`src/rtl/uart_pkg.sv`:
```
// Shared UART packet parameters and the packet-path state encoding.
package uart_pkg;

  localparam int unsigned PACKET_SIZE = 184;
  localparam int unsigned WORD_WIDTH  = 8;
  localparam int unsigned NUM_WORDS   = (PACKET_SIZE + WORD_WIDTH - 1) / WORD_WIDTH;

  // Packet transfer phases; also used by the collector side.
  typedef enum logic [1:0] {
    IDLE = 2'd0,
    SEND = 2'd1,
    DONE = 2'd2
  } state_e;

endpackage

```
`src/rtl/uart_packet_unbuffer.sv`:
```
// Splits one captured packet into MSB-first words for the UART transmitter
// over a valid/ready handshake; one packet in flight at a time.
module uart_packet_unbuffer #(
  parameter int unsigned PACKET_SIZE = uart_pkg::PACKET_SIZE,
  parameter int unsigned WORD_WIDTH  = uart_pkg::WORD_WIDTH
) (
  input  logic                   clk,
  input  logic                   rst,
  input  logic                   load,
  input  logic [PACKET_SIZE-1:0] sys_packet,
  input  logic                   abort,
  output logic [WORD_WIDTH-1:0]  uart_word,
  output logic                   word_valid,
  input  logic                   word_ready,
  output logic                   busy,
  output logic                   done
);

  import uart_pkg::*;

  localparam int unsigned NUM_WORDS = (PACKET_SIZE + WORD_WIDTH - 1) / WORD_WIDTH;
  localparam int unsigned SR_W      = NUM_WORDS * WORD_WIDTH;
  localparam int unsigned PAD_W     = SR_W - PACKET_SIZE;
  localparam int unsigned IDX_W     = (NUM_WORDS > 1) ? $clog2(NUM_WORDS) : 1;

  state_e            state_q, state_d;
  logic [SR_W-1:0]   shreg_q, shreg_d;
  logic [IDX_W-1:0]  idx_q, idx_d;
  logic              word_valid_q, word_valid_d;
  logic              busy_q, busy_d;
  logic              done_q, done_d;

  logic              xfer;
  logic              last_word;

  assign xfer      = word_valid_q & word_ready;
  assign last_word = (idx_q == IDX_W'(NUM_WORDS - 1));

  // State and datapath registers with asynchronous reset.
  always_ff @(posedge clk or posedge rst) begin
    if (rst) begin
      state_q      <= IDLE;
      shreg_q      <= '0;
      idx_q        <= '0;
      word_valid_q <= 1'b0;
      busy_q       <= 1'b0;
      done_q       <= 1'b0;
    end else begin
      state_q      <= state_d;
      shreg_q      <= shreg_d;
      idx_q        <= idx_d;
      word_valid_q <= word_valid_d;
      busy_q       <= busy_d;
      done_q       <= done_d;
    end
  end

  // Next-state selection; abort overrides every other condition.
  always_comb begin
    state_d = state_q;
    unique case (state_q)
      IDLE:    if (load) state_d = SEND;
      SEND:    if (xfer && last_word) state_d = DONE;
      DONE:    state_d = IDLE;
      default: state_d = IDLE;
    endcase
    if (abort) state_d = IDLE;
  end

  // Next values of the shift register, word index and registered outputs.
  always_comb begin
    shreg_d      = shreg_q;
    idx_d        = idx_q;
    word_valid_d = word_valid_q;
    busy_d       = busy_q;
    done_d       = 1'b0;
    if (abort) begin
      idx_d        = '0;
      word_valid_d = 1'b0;
      busy_d       = 1'b0;
    end else begin
      unique case (state_q)
        IDLE: begin
          word_valid_d = 1'b0;
          busy_d       = 1'b0;
          if (load) begin
            // Left-align so the packet MSBs form word 0; unused low bits are zero.
            shreg_d      = SR_W'(sys_packet) << PAD_W;
            idx_d        = '0;
            word_valid_d = 1'b1;
            busy_d       = 1'b1;
          end
        end
        SEND: begin
          if (xfer) begin
            if (last_word) begin
              word_valid_d = 1'b0;
              busy_d       = 1'b0;
              done_d       = 1'b1;
            end else begin
              shreg_d = shreg_q << WORD_WIDTH;
              idx_d   = idx_q + IDX_W'(1);
            end
          end
        end
        DONE: begin
          word_valid_d = 1'b0;
          busy_d       = 1'b0;
        end
        default: begin
          idx_d        = '0;
          word_valid_d = 1'b0;
          busy_d       = 1'b0;
        end
      endcase
    end
  end

  assign uart_word  = shreg_q[SR_W-1 -: WORD_WIDTH];
  assign word_valid = word_valid_q;
  assign busy       = busy_q;
  assign done       = done_q;

endmodule

```
`config.mk`:
```
export PLATFORM = ihp-sg13g2
export DESIGN_NAME = uart_packet_unbuffer
export DESIGN_NICKNAME = d
export VERILOG_FILES = /design/src/rtl/uart_pkg.sv /design/src/rtl/uart_packet_unbuffer.sv
export SDC_FILE = /design/constraint.sdc
export NUM_CORES = 1
export LEC_CHECK = 0
export BUFFER_PORTS_ARGS = -buffer_cell sg13g2_buf_2
export CAP_MARGIN = 20
export CORE_AREA = 24 24 225 228
export CTS_BUF_LIST = sg13g2_buf_16
export DETAILED_ROUTE_END_ITERATION = 8
export DIE_AREA = 0 0 249 252
export PLACE_DENSITY = 0.79
export SYNTH_ARGS = -nofsm -noshare
export SYNTH_HDL_FRONTEND = slang
export SYNTH_SLANG_ARGS = --single-unit
```
`constraint.sdc`:
```
create_clock -name clk -period 3.7 [get_ports clk]
set_input_delay 0.185 -clock clk [delete_from_list [all_inputs] [get_ports clk]]
set_output_delay 0.185 -clock clk [all_outputs]
set_load 0.05 [all_outputs]
```
# Yosys cells after proc, flatten, opt, wreduce, memory -nomap -nowiden
# Index checks and enable logic that the tools add are counted.
[word_totals] output_inout_bits=11 regBits=193 input_bits=189
[op_classes] n_mux=22 eq_ne=12 n_addsub=1 n_reduce_logical=7 bitwise_logic=2
[op_table] operator="184-bit two-way mux" n=3
[op_table] operator="184-bit one-hot mux with 2 select lines" n=1
[op_table] operator="5-bit two-way mux" n=4
[op_table] operator="3-bit inequality test, second input constant" n=5
[op_table] operator="5-bit one-hot mux with 3 select lines" n=1
[op_table] operator="1-bit two-way mux" n=8
[op_table] operator="2-bit inequality test, second input constant" n=4
[op_table] operator="2-bit two-way mux" n=3
[op_table] operator="5-bit by 1-bit adder with 5-bit output, second input constant" n=1
[op_table] operator="5-bit == test, second input constant" n=1
[op_table] operator="5-bit AND reduction" n=1
[op_table] operator="2-bit one-hot mux with 2 select lines" n=1
[op_table] operator="2-bit AND reduction" n=2
[op_table] operator="4-bit AND reduction" n=1
[op_table] operator="2-bit by 1-bit == test with 1-bit output, second input constant" n=1
[op_table] operator="2-bit == test, second input constant" n=1
[op_table] operator="2-bit zero test" n=1
[op_table] operator="1-bit one-hot mux with 2 select lines" n=1
[op_table] operator="2-bit nonzero test" n=1
[op_table] operator="1-bit bitwise AND" n=1
[op_table] operator="1-bit logical AND" n=1
[op_table] operator="1-bit NOT" n=1

# Depth between registers and ports, before layout
# Gate-level depths: netlist of the first run.
[logic_depth] word_depth=5 mapped_depth=8

# Worst setup path before layout of the first run
# No wires, ideal clock.
[synth_timing] path_kind="register to register" from="register busy (netlist name)" to="register shreg_q[100]" t_arrival_ps=1236 setup_time_ps=122 period_less_slack_ps=1358 stages_incl_launch_ff=8 required_ps=3578 path_slack_ps=2342 cell_sequence="dfrbpq_1 nand2_1 or3_1 o21ai_1 buf_4 buf_16 buf_16 mux2_1"
[synth_lines] element="end signal, assigned" line="uart_packet_unbuffer.sv:50" rtl="shreg_q <= shreg_d;"
[synth_lines] element="end, declared" line="uart_packet_unbuffer.sv:27" rtl="logic [SR_W-1:0] shreg_q, shreg_d;"

# Worst setup path in the final report of the first run
[layout_timing] from="register state_q[1]" to="register shreg_q[36]"
[layout_between] elab_chain_len=3 word_cells_on_any_way=8
[layout_rtl] element="start, declared" line="uart_packet_unbuffer.sv:26" rtl="state_e state_q, state_d;"
[layout_rtl] element="start signal, assigned" line="uart_packet_unbuffer.sv:49" rtl="state_q <= state_d;"
[layout_rtl] element="2-bit by 1-bit == test with 1-bit output or 2-bit zero test (tied branches)" line="uart_packet_unbuffer.sv:82" rtl="unique case (state_q)"
[layout_rtl] element="2-bit inequality test (no source line) or 2-bit nonzero test (tied branches)"
[layout_rtl] element="5-bit AND reduction (no source line)"
# Several ways; a longest one is shown, not always the timed one.
# A chain may end at the register's enable or synchronous reset.

==> impl_metrics.env, run 1 <==
export IMPL_n_tap_cell=0
export IMPL_htree_num_levels=5
export IMPL_fin_area_mm2=0.02117
export IMPL_synth_largest_type_area_fraction=0.5411
export IMPL_timing_final_crit_period_ps=2127
export IMPL_drt_first_pass_iters=4
export IMPL_critPathCaptureType="register"
export IMPL_fin_tns_setup_ps=0
export IMPL_cts_inserted_buffers=49
export IMPL_synthesis_yosys_warnings=1
export IMPL_drive_gt1_frac=0.2616
export IMPL_synth_cells=684
export IMPL_multi_input_comb_area_mm2=0.006938
export IMPL_routed_wl_um=33440
export IMPL_synth_seq_cells=193
export IMPL_clock_tree_from_tritoncts="built"
export IMPL_final_net_count=1157
export IMPL_vdd_ir_drop_worst_mv=7.549
export IMPL_syn_cell_area_mm2=0.01747
export IMPL_worstPathRequired_ps=3860
export IMPL_final_critical_path_setup_slack_ps=1573
export IMPL_power_density_cell_area_mw_per_mm2=366.6
export IMPL_synth_avg_cell_area_um2=25.54
export IMPL_cp_arrival_ps=2290
export IMPL_violations="fanout limit"
export IMPL_antenna_diode_count=0
export IMPL_critPathMostFrequentCell="sg13g2_buf_2"
export IMPL_ant_nets=0
export IMPL_worst_slew_pin_transition_ps=602.3
export IMPL_grt_pass1_vias=6734
export IMPL_share_of_the_cycle_needed_by_the_critical_path_after_routing=0.5749
export IMPL_top_cells_by_area_synth="sg13g2_dfrbpq_1 (54%), sg13g2_mux2_1 (36%), sg13g2_buf_16 (3.1%)"
export IMPL_routedWlPerCell_um=34.58
export IMPL_rows=53
export IMPL_critical_path_max_stage_delay_ps=480
export IMPL_gp_congestion=0.5712
export IMPL_rsz_0062_raised_after_global_routing="no"
export IMPL_floorplan_initialDensity=0.4347
export IMPL_seqCellArea_mm2=0.009455
export IMPL_place_ws_ps=1452
export IMPL_drt_initial_drc_count=205
export IMPL_timing_slew_headroom=0.7598
export IMPL_cts_repair_timing_setup_buffer_count=0
export IMPL_dp_hpwl_um=26430
export IMPL_clock_sinks=193
export IMPL_max_cap_violations=0
export IMPL_timing_critical_path_from_type="register"
export IMPL_drc_errors=0
export IMPL_grt_util_all_layers=0.06954
export IMPL_clock_latency_late_sink_ps=290
export IMPL_synthDistinctLibCells=23
export IMPL_synthDominantAreaCellType="sg13g2_dfrbpq_1"
export IMPL_run_status="finished, violations left"
export IMPL_n_fill_cell=2039
export IMPL_initial_antenna_violation_count=0
export IMPL_drt_vias_per_instance=6.095
export IMPL_vias=5894
export IMPL_floorplan_die_height_um=252
export IMPL_postCtsResizedCells=0
export IMPL_setup_viol=0
export IMPL_boundaryPins=200
export IMPL_die_width_um=249
export IMPL_critical_path_n_buffers_inverters=3
export IMPL_p_leak_uw=1.382
export IMPL_finalMaxSlewViolations=0
export IMPL_cp_max_fo=8
export IMPL_slowest_stage="sg13g2_o21ai_1"
export IMPL_total_placed_instance_area_mm2=0.01894
export IMPL_grt_first_pass_wirelength_um=49960
export IMPL_buffer_ports_inserted=199
export IMPL_setup_worst_path_class="reg -> reg"
export IMPL_timing_critical_path_cells="nand2b_1 > or3_1 > o21ai_1 > buf_2 > buf_2 > buf_1 > mux2_1"
export IMPL_clk_pin_slew_worst_paths_ps=20
export IMPL_area_growth_syn_to_layout_pct=21.16
export IMPL_hp_class="in -> reg"
export IMPL_final_hold_viol_count=0
export IMPL_dieArea_mm2=0.06275
export IMPL_design_core_area_mm2=0.04020
export IMPL_synth_seq_area_share=0.5411
export IMPL_cts_hold_repair_buffers=0
export IMPL_grt_overflow=0
export IMPL_synth_net_count=873
export IMPL_pin_count_of_the_biggest_net_entering_global_routing=17
export IMPL_path_delay_family="buffers and inverters"
export IMPL_fin_worst_skew_ps=3.035
export IMPL_achievable_frequency_ghz=0.4701
export IMPL_clockBufferDepth=3
export IMPL_pins_over_their_fanout_limit=1
export IMPL_clk_root_buffer_cell="sg13g2_buf_16"
-- sequential cells by signal, indices dropped and copies added (netlist names) --
name     count
idx_q        5
busy         1
state_q      2
shreg_q    184
done         1
-- logic make-up after synthesis --
kind of cell / Yosys count / share of synthesized area
compound gates: 31 / 0.01610
buf+inv: 70 / 0.06179
flops: 193 / 0.5411
mux: 344 / 0.3572
simple gates: 46 / 0.02378
-- layer usage --
| metal | vias to the layer above | track usage | wire [um] |
|---|---|---|---|
| Metal1 | 3167 | - | - |
| Metal2 | 2703 | 0.1595 | 17060 |
| Metal3 | 24 | 0.1218 | 16250 |
| Metal4 | 0 | 0 | 127 |
| Metal5 | - | 0 | 0 |
-- placed cells by master (no fill, tap or decap), types with 3 or more instances in the layout --
master           netlist  final
sg13g2_mux2_1        344    344
sg13g2_buf_16         12     49
sg13g2_buf_1          31     87
sg13g2_buf_2           5    202
sg13g2_and2_1          4      4
sg13g2_inv_1          13     14
sg13g2_o21ai_1        15     15
sg13g2_dfrbpq_1      193    193
sg13g2_a21oi_1        16     16
sg13g2_nand2_1        12     12
sg13g2_nor2_1         13     13
sg13g2_or3_1           3      3
-- metrics by stage --
stage                     cells    util  hold slack, ps  power, uW
after floorplan             684       -           279.1       4875
after global placement      917  0.4712           291.4       5080
after detailed placement    917  0.4712           293.8       5114
final                       967  0.5267           66.19       7761
after CTS                   967  0.5267           37.28       7802
after global routing        967  0.5267           37.59       8022
-- path summary, 6_finish.rpt --
| kind | from | slack, ps | cells past startpoint | to |
|---|---|---|---|---|
| setup / recovery | state_q[1]$_DFFE_PP0P_ | 1570 | 7 | shreg_q[36]$_DFFE_PP0P_ |
| hold / removal | sys_packet[2] | 70 | 3 | shreg_q[2]$_DFFE_PP0P_ |
| setup reg to reg | state_q[1]$_DFFE_PP0P_ | 1570 | 7 | shreg_q[36]$_DFFE_PP0P_ |
| hold reg to reg | shreg_q[2]$_DFFE_PP0P_ | 300 | 2 | shreg_q[2]$_DFFE_PP0P_ |
| max in group asynchronous | rst | 2360 | 6 | shreg_q[69]$_DFFE_PP0P_ |
| min in group asynchronous | rst | 300 | 2 | shreg_q[148]$_DFFE_PP0P_ |
-- synthesized netlist by cell type --
cell type,n
sg13g2_buf_4,2
sg13g2_nand3b_1,2
sg13g2_dfrbpq_1,193
sg13g2_nor3_1,2
sg13g2_nor4_2,1
sg13g2_o21ai_1,15
sg13g2_buf_2,5
sg13g2_or3_1,3
sg13g2_buf_1,31
sg13g2_buf_16,12
sg13g2_nand2_1,12
sg13g2_inv_1,13
sg13g2_nor2b_1,2
sg13g2_or4_1,1
sg13g2_and4_1,1
sg13g2_nand2b_1,2
sg13g2_a21oi_1,16
sg13g2_mux2_1,344
sg13g2_nand3_1,2
sg13g2_nand4_1,1
sg13g2_nor2_1,13
sg13g2_and2_1,4
sg13g2_buf_8,7
-- area by class of cell --
class | count | area share
clock buffer | 49 | 0.1050
clock inverter | 1 | 0.0002571
inverter | 13 | 0.003342
multi-input combinational | 421 | 0.3277
sequential | 193 | 0.4466
timing repair buffer | 290 | 0.1171
-- report_power, final --
part           internal [uW]  switching, uW
Sequential              3780            258
Clock                   1920            750
Combinational            673            376
Total                   6380           1380
-- worst min-delay path, stage by stage --
cell,delay (ps)
sg13g2_buf_2,60
sg13g2_nand2_1,30
sg13g2_o21ai_1,40
Power figures use the tool's default switching activity.
==> run 2, diff against run 1 <==
clock period = 1.8 ns   (was 3.7 ns; I/O delays follow)
==> run 2 against run 1 <==
Effect of this change:
- the flow still finishes with violations (fanout limit)
- die area stayed put
- sequential cell count unchanged
- fmax is 34% higher
- sequential share of layout area shrank 0.77 points
- largest cell class unchanged
- first-iteration DRC count rose by 17%
- wire length up 0.77%
- core utilization increased by 0.93 points
- global-route usage increased by 0.12 points
- hold slack better by 1.8 ps
- clock power up 110%
==> impl_metrics.env, run 2 (synthesis results as in run 1) <==
export IMPL_run_status="finished, violations left"
export IMPL_violations="fanout limit"
export IMPL_buffer_ports_inserted=199
export IMPL_layout_common_cells="sg13g2_mux2_1 (344), sg13g2_buf_2 (212), sg13g2_dfrbpq_1 (193)"
export IMPL_fin_tns_setup_ps=0
export IMPL_postCtsResizedCells=0
export IMPL_cp_arrival_ps=1760
export IMPL_switching_share=0.1784
export IMPL_drt_first_pass_iters=4
export IMPL_clock_latency_late_sink_ps=280
export IMPL_reg2reg_slack_ps=210
export IMPL_achievable_frequency_ghz=0.6285
export IMPL_clockBufferDepth=3
export IMPL_antenna_diode_count=0
export IMPL_pin_count_of_the_biggest_net_entering_global_routing=17
export IMPL_rows=53
export IMPL_area_growth_syn_to_layout_pct=23.30
export IMPL_drc_errors=0
export IMPL_vdd_ir_drop_worst_mv=6.024
export IMPL_vias=5987
export IMPL_p_clk_frac=0.343
export IMPL_ant_nets=0
export IMPL_design_core_area_mm2=0.04020
export IMPL_combPwrFrac=0.137
export IMPL_grt_first_pass_wirelength_um=50970
export IMPL_globalRoutemetal2Util=0.1648
export IMPL_htree_num_levels=5
export IMPL_cp_max_fo=8
export IMPL_power_density_cell_area_mw_per_mm2=742.5
export IMPL_share_seq_of_total_power=0.520
export IMPL_pins_over_their_fanout_limit=1
export IMPL_cts_inserted_buffers=49
export IMPL_place_ws_ps=208.7
export IMPL_drt_vias_per_instance=6.035
export IMPL_dp_hpwl_um=26590
export IMPL_critical_path_reg2reg_endpoint="shreg_q[44]$_DFFE_PP0P_"
export IMPL_power_switching_uw=2853
export IMPL_gp_congestion=0.5636
export IMPL_clk_root_buffer_cell="sg13g2_buf_16"
export IMPL_worst_slew_pin_transition_ps=374.0
export IMPL_floorplan_die_height_um=252
export IMPL_routedWlPerCell_um=33.97
export IMPL_clock_sinks=193
export IMPL_drive_gt1_frac=0.2732
export IMPL_finalMaxSlewViolations=0
export IMPL_final_critical_path_setup_slack_ps=208.9
export IMPL_cts_repair_timing_setup_buffer_count=0
export IMPL_p_leak_uw=1.368
export IMPL_grt_overflow=0
export IMPL_seqCellArea_mm2=0.009455
export IMPL_boundaryPins=200
export IMPL_timing_critical_path_from="state_q[1]$_DFFE_PP0P_"
export IMPL_dieArea_mm2=0.06275
export IMPL_grt_pass1_vias=6897
export IMPL_setup_worst_path_class="reg -> reg"
export IMPL_grt_util_all_layers=0.07075
export IMPL_setup_viol=0
export IMPL_n_tap_cell=0
export IMPL_timing_slew_headroom=0.8508
export IMPL_layout_commonest_cell="sg13g2_mux2_1"
export IMPL_timing_critical_path_from_type="register"
export IMPL_biggestRegsByFlops="shreg_q (184), idx_q (5), state_q (2)"
export IMPL_registers_top_by_ff_count="shreg_q"
export IMPL_crit_path_end="shreg_q[44]$_DFFE_PP0P_"
export IMPL_internal_power_uw=13140
export IMPL_rsz_0062_raised_after_global_routing="no"
export IMPL_fin_worst_skew_ps=5.813
export IMPL_final_hold_viol_count=0
export IMPL_globalRoutemetal4Util=0
export IMPL_critical_path_reg2reg_startpoint="state_q[1]$_DFFE_PP0P_"
export IMPL_timing_final_crit_period_ps=1591
export IMPL_hp_class="in -> reg"
export IMPL_initial_antenna_violation_count=0
export IMPL_clock_tree_from_tritoncts="built"
export IMPL_global_route_peak_usage_layer="Metal2"
export IMPL_critPathCaptureType="register"
export IMPL_final_net_count=1182
export IMPL_max_ffs_per_register=184
export IMPL_max_cap_violations=0
export IMPL_clk_pin_slew_worst_paths_ps=20
export IMPL_multi_input_comb_area_mm2=0.006938
export IMPL_n_fill_cell=2024
export IMPL_worstPathRequired_ps=1970
export IMPL_die_width_um=249
export IMPL_routed_wl_um=33700
export IMPL_share_of_the_cycle_needed_by_the_critical_path_after_routing=0.8839
export IMPL_metal3_usage=0.1219
export IMPL_floorplan_initialDensity=0.4347
export IMPL_drt_initial_drc_count=240
export IMPL_reg2reg_depth=8
==> run 2: worst min-delay path by stage <==
stage | start | end | slack (ps) | cells after the start
floorplan | sys_packet[0] | shreg_q[0]$_DFFE_PP0P_ | 190 | 2
global placement | sys_packet[4] | shreg_q[4]$_DFFE_PP0P_ | 250 | 3
detailed placement | sys_packet[7] | shreg_q[7]$_DFFE_PP0P_ | 260 | 3
CTS | word_ready | busy$_DFFE_PP0P_ | 30 | 3
global route | word_ready | busy$_DFFE_PP0P_ | 50 | 3
finish | word_ready | busy$_DFFE_PP0P_ | 70 | 3
==> run 2: power by group through the flow <==
stage,Sequential (uW),Combinational (uW),Clock [uW]
3_5_place_dp,8360,2180,0
3_3_place_gp,8340,2130,0
5_1_grt,8450,2380,5720
6_report,8310,2190,5490
2_1_floorplan,8120,1830,0
4_1_cts,8340,2210,5540
==> run 2: what timing repair did <==
| action | in CTS | in global routing |
|---|---|---|
| hold buffers | 9 | 0 |
| setup endpoints to repair | 0 | 0 |
| hold endpoints to repair | 10 | 0 |
==> run 2: layer usage <==
metal   part of all wire  wire, um
Metal2              0.51     17320
Metal3              0.48     16190
Metal4            0.0058       194
Metal5                 0         0
==> run 2: per-stage QoR <==
| stage | cells | instance area, um2 | hold slack [ps] | power (uW) | util |
|---|---|---|---|---|---|
| after floorplan | 684 | 17480 | 185.6 | 9955 | - |
| after global placement | 933 | 19170 | 253.5 | 10480 | 0.4769 |
| after detailed placement | 933 | 19170 | 256.8 | 10540 | 0.4769 |
| after CTS | 992 | 21540 | 32.30 | 16080 | 0.5360 |
| after global routing | 992 | 21540 | 47.71 | 16540 | 0.5360 |
| final | 992 | 21540 | 67.95 | 16000 | 0.5360 |
==> run 2: worst max-delay path: stages, from the launching register on <==
cell and delay, ps:
sg13g2_dfrbpq_1 210, sg13g2_nand2b_1 120, sg13g2_buf_8 110, sg13g2_buf_8 90
sg13g2_buf_1 150, sg13g2_buf_1 250, sg13g2_buf_1 230, sg13g2_mux2_1 200
sg13g2_mux2_1 120
==> run 2: area by class of cell <==
type,instances,area share
multi-input combinational,421,0.3220
clock inverter,1,0.0002527
clock buffer,49,0.1032
sequential,193,0.4389
inverter,13,0.003537
timing repair buffer,315,0.1321
==> run 3, diff against run 2 <==
CORE_AREA = 24 24 283 183   (was 24 24 225 228)
DIE_AREA = 0 0 307 207   (was 0 0 249 252)
MAX_ROUTING_LAYER = Metal4   (was unset)
==> run 3 against run 2 <==
Effect of this change:
- the run still ends with fanout limit unresolved
- combinational power barely moved
- critical endpoint is now shreg_q[57]$_DFFE_PP0P_
- clock-buffer cell count did not move
- non-clock buffer count is 5 lower
- wire length up 3.8%
- sequential cell count is the same
- via count about the same
==> impl_metrics.env, run 3 (synthesis results as in run 1) <==
export IMPL_antenna_diode_count=0
export IMPL_drive_gt1_frac=0.2675
export IMPL_floorplan_die_height_um=207
export IMPL_grt_first_pass_wirelength_um=51310
export IMPL_fin_worst_skew_ps=4.415
export IMPL_pin_count_of_the_biggest_net_entering_global_routing=17
export IMPL_share_of_the_cycle_needed_by_the_critical_path_after_routing=0.9011
export IMPL_critPathCaptureType="register"
export IMPL_drt_first_pass_iters=4
export IMPL_clock_sinks=193
export IMPL_non_filler_cells_final=987
export IMPL_rows=41
export IMPL_pins_over_their_fanout_limit=1
export IMPL_clock_latency_late_sink_ps=290
export IMPL_initial_antenna_violation_count=0
export IMPL_violations="fanout limit"
export IMPL_ant_nets=0
export IMPL_floorplan_initialDensity=0.4358
export IMPL_critical_path_max_stage_delay_ps=220
export IMPL_critPathMostFrequentCell="sg13g2_buf_8"
export IMPL_biggestRegsByFlops="shreg_q (184), idx_q (5), state_q (2)"
export IMPL_timing_critical_path_from_type="register"
export IMPL_p_leak_uw=1.359
export IMPL_htree_num_levels=5
export IMPL_seqCellArea_mm2=0.009455
export IMPL_die_width_um=307
export IMPL_power_density_cell_area_mw_per_mm2=745.0
export IMPL_worst_slew_pin_transition_ps=431.1
export IMPL_fin_tns_setup_ps=0
export IMPL_boundaryPins=200
export IMPL_final_critical_path_setup_slack_ps=178.1
export IMPL_worstPathRequired_ps=1970
export IMPL_finalHoldWorstSlack_ps=57.62
export IMPL_layout_common_cells="sg13g2_mux2_1 (344), sg13g2_buf_2 (210), sg13g2_dfrbpq_1 (193)"
export IMPL_drc_errors=0
export IMPL_max_cap_violations=0
export IMPL_drt_vias_per_instance=6.061
export IMPL_grt_pass1_vias=6932
export IMPL_setup_worst_path_class="reg -> reg"
export IMPL_area_growth_syn_to_layout_pct=22.81
export IMPL_run_status="finished, violations left"
export IMPL_finalMaxSlewViolations=0
export IMPL_dieArea_mm2=0.06355
export IMPL_placed_cells_incl_taps=928
export IMPL_timing_critical_path_cells="nand2_1 > or3_1 > o21ai_1 > buf_8 > buf_8 > buf_2 > buf_1 > mux2_1"
export IMPL_cp_max_fo=8
export IMPL_clk_pin_slew_worst_paths_ps=20
export IMPL_vdd_ir_drop_worst_mv=12.14
export IMPL_vias=5982
export IMPL_clock_tree_from_tritoncts="built"
export IMPL_design_core_area_mm2=0.04010
export IMPL_registers_top_by_ff_count="shreg_q"
export IMPL_cp_arrival_ps=1790
export IMPL_routedWlPerCell_um=35.45
export IMPL_grt_overflow=0
export IMPL_cts_repair_timing_setup_buffer_count=0
export IMPL_layout_commonest_cell="sg13g2_mux2_1"
export IMPL_n_tap_cell=0
export IMPL_routed_wl_um=34990
export IMPL_setup_viol=0
export IMPL_final_hold_viol_count=0
export IMPL_drt_initial_drc_count=226
export IMPL_slowest_stage="sg13g2_dfrbpq_1"
export IMPL_achievable_frequency_ghz=0.6166
export IMPL_place_ws_ps=188.1
export IMPL_multi_input_comb_area_mm2=0.006938
export IMPL_clk_root_buffer_cell="sg13g2_buf_16"
export IMPL_buffer_ports_inserted=199
export IMPL_gp_congestion=0.7116
export IMPL_hp_class="in -> reg"
export IMPL_clockBufferDepth=3
export IMPL_timing_final_crit_period_ps=1622
export IMPL_cts_inserted_buffers=49
export IMPL_final_net_count=1177
export IMPL_grt_util_all_layers=0.09987
export IMPL_max_ffs_per_register=184
export IMPL_timing_slew_headroom=0.8281
export IMPL_rsz_0062_raised_after_global_routing="no"
export IMPL_n_fill_cell=2048
export IMPL_dp_hpwl_um=27800
==> run 3: critical path, delay by kind of cell (launching register included) <==
kind	cells	cell delay, ps
buffers and inverters	4	560
AND/OR/NAND/NOR	2	350
flip-flops	1	220
multiplexers	1	210
AO/OA/AOI/OAI	1	170
==> run 3: repair_timing <==
action | CTS | global route
gates resized for setup | 0 | 0
endpoints found under the hold margin | 10 | 0
endpoints found under the setup margin | 0 | 0
hold buffers | 9 | 0
==> run 3: stage by stage <==
step	total power, uW	area (um2)	utilization
6_report	15990	21460	0.5352
5_1_grt	16520	21460	0.5352
4_1_cts	16060	21460	0.5352
3_5_place_dp	10540	19080	0.4759
3_3_place_gp	10480	19080	0.4759
2_1_floorplan	9955	17480	-
==> run 3: layout make-up <==
| cell class | count | area share |
|---|---|---|
| sequential | 193 | 0.4406 |
| inverter | 13 | 0.003551 |
| clock buffer | 49 | 0.1036 |
| timing repair buffer | 310 | 0.1287 |
| clock inverter | 1 | 0.0002537 |
| multi-input combinational | 421 | 0.3233 |
==> run 3: path summary, 6_finish.rpt <==
path	depth (start not counted)	slack, ps	from	to
max	8	180	busy$_DFFE_PP0P_	shreg_q[57]$_DFFE_PP0P_
min	3	60	word_ready	busy$_DFFE_PP0P_
max reg2reg	8	180	busy$_DFFE_PP0P_	shreg_q[57]$_DFFE_PP0P_
min reg2reg	2	300	shreg_q[3]$_DFFE_PP0P_	shreg_q[3]$_DFFE_PP0P_
max in group asynchronous	5	1070	rst	shreg_q[32]$_DFFE_PP0P_
min in group asynchronous	3	190	rst	shreg_q[95]$_DFFE_PP0P_
==> run 3: layer usage <==
layer / share of wire / wire length (um) / up-vias / global-route usage
Metal1: - / - / 3208 / -
Metal2: 0.51 / 17750 / 2711 / 0.1637
Metal3: 0.48 / 16900 / 63 / 0.1273
Metal4: 0.0097 / 338 / 0 / 0.0009575
Metal5: 0 / 0 / - / -
==> run 3: where the power goes <==
part	switching, uW	internal (uW)	total, uW
registers	537	7780	8310
logic	771	1410	2180
clock network	1550	3940	5490
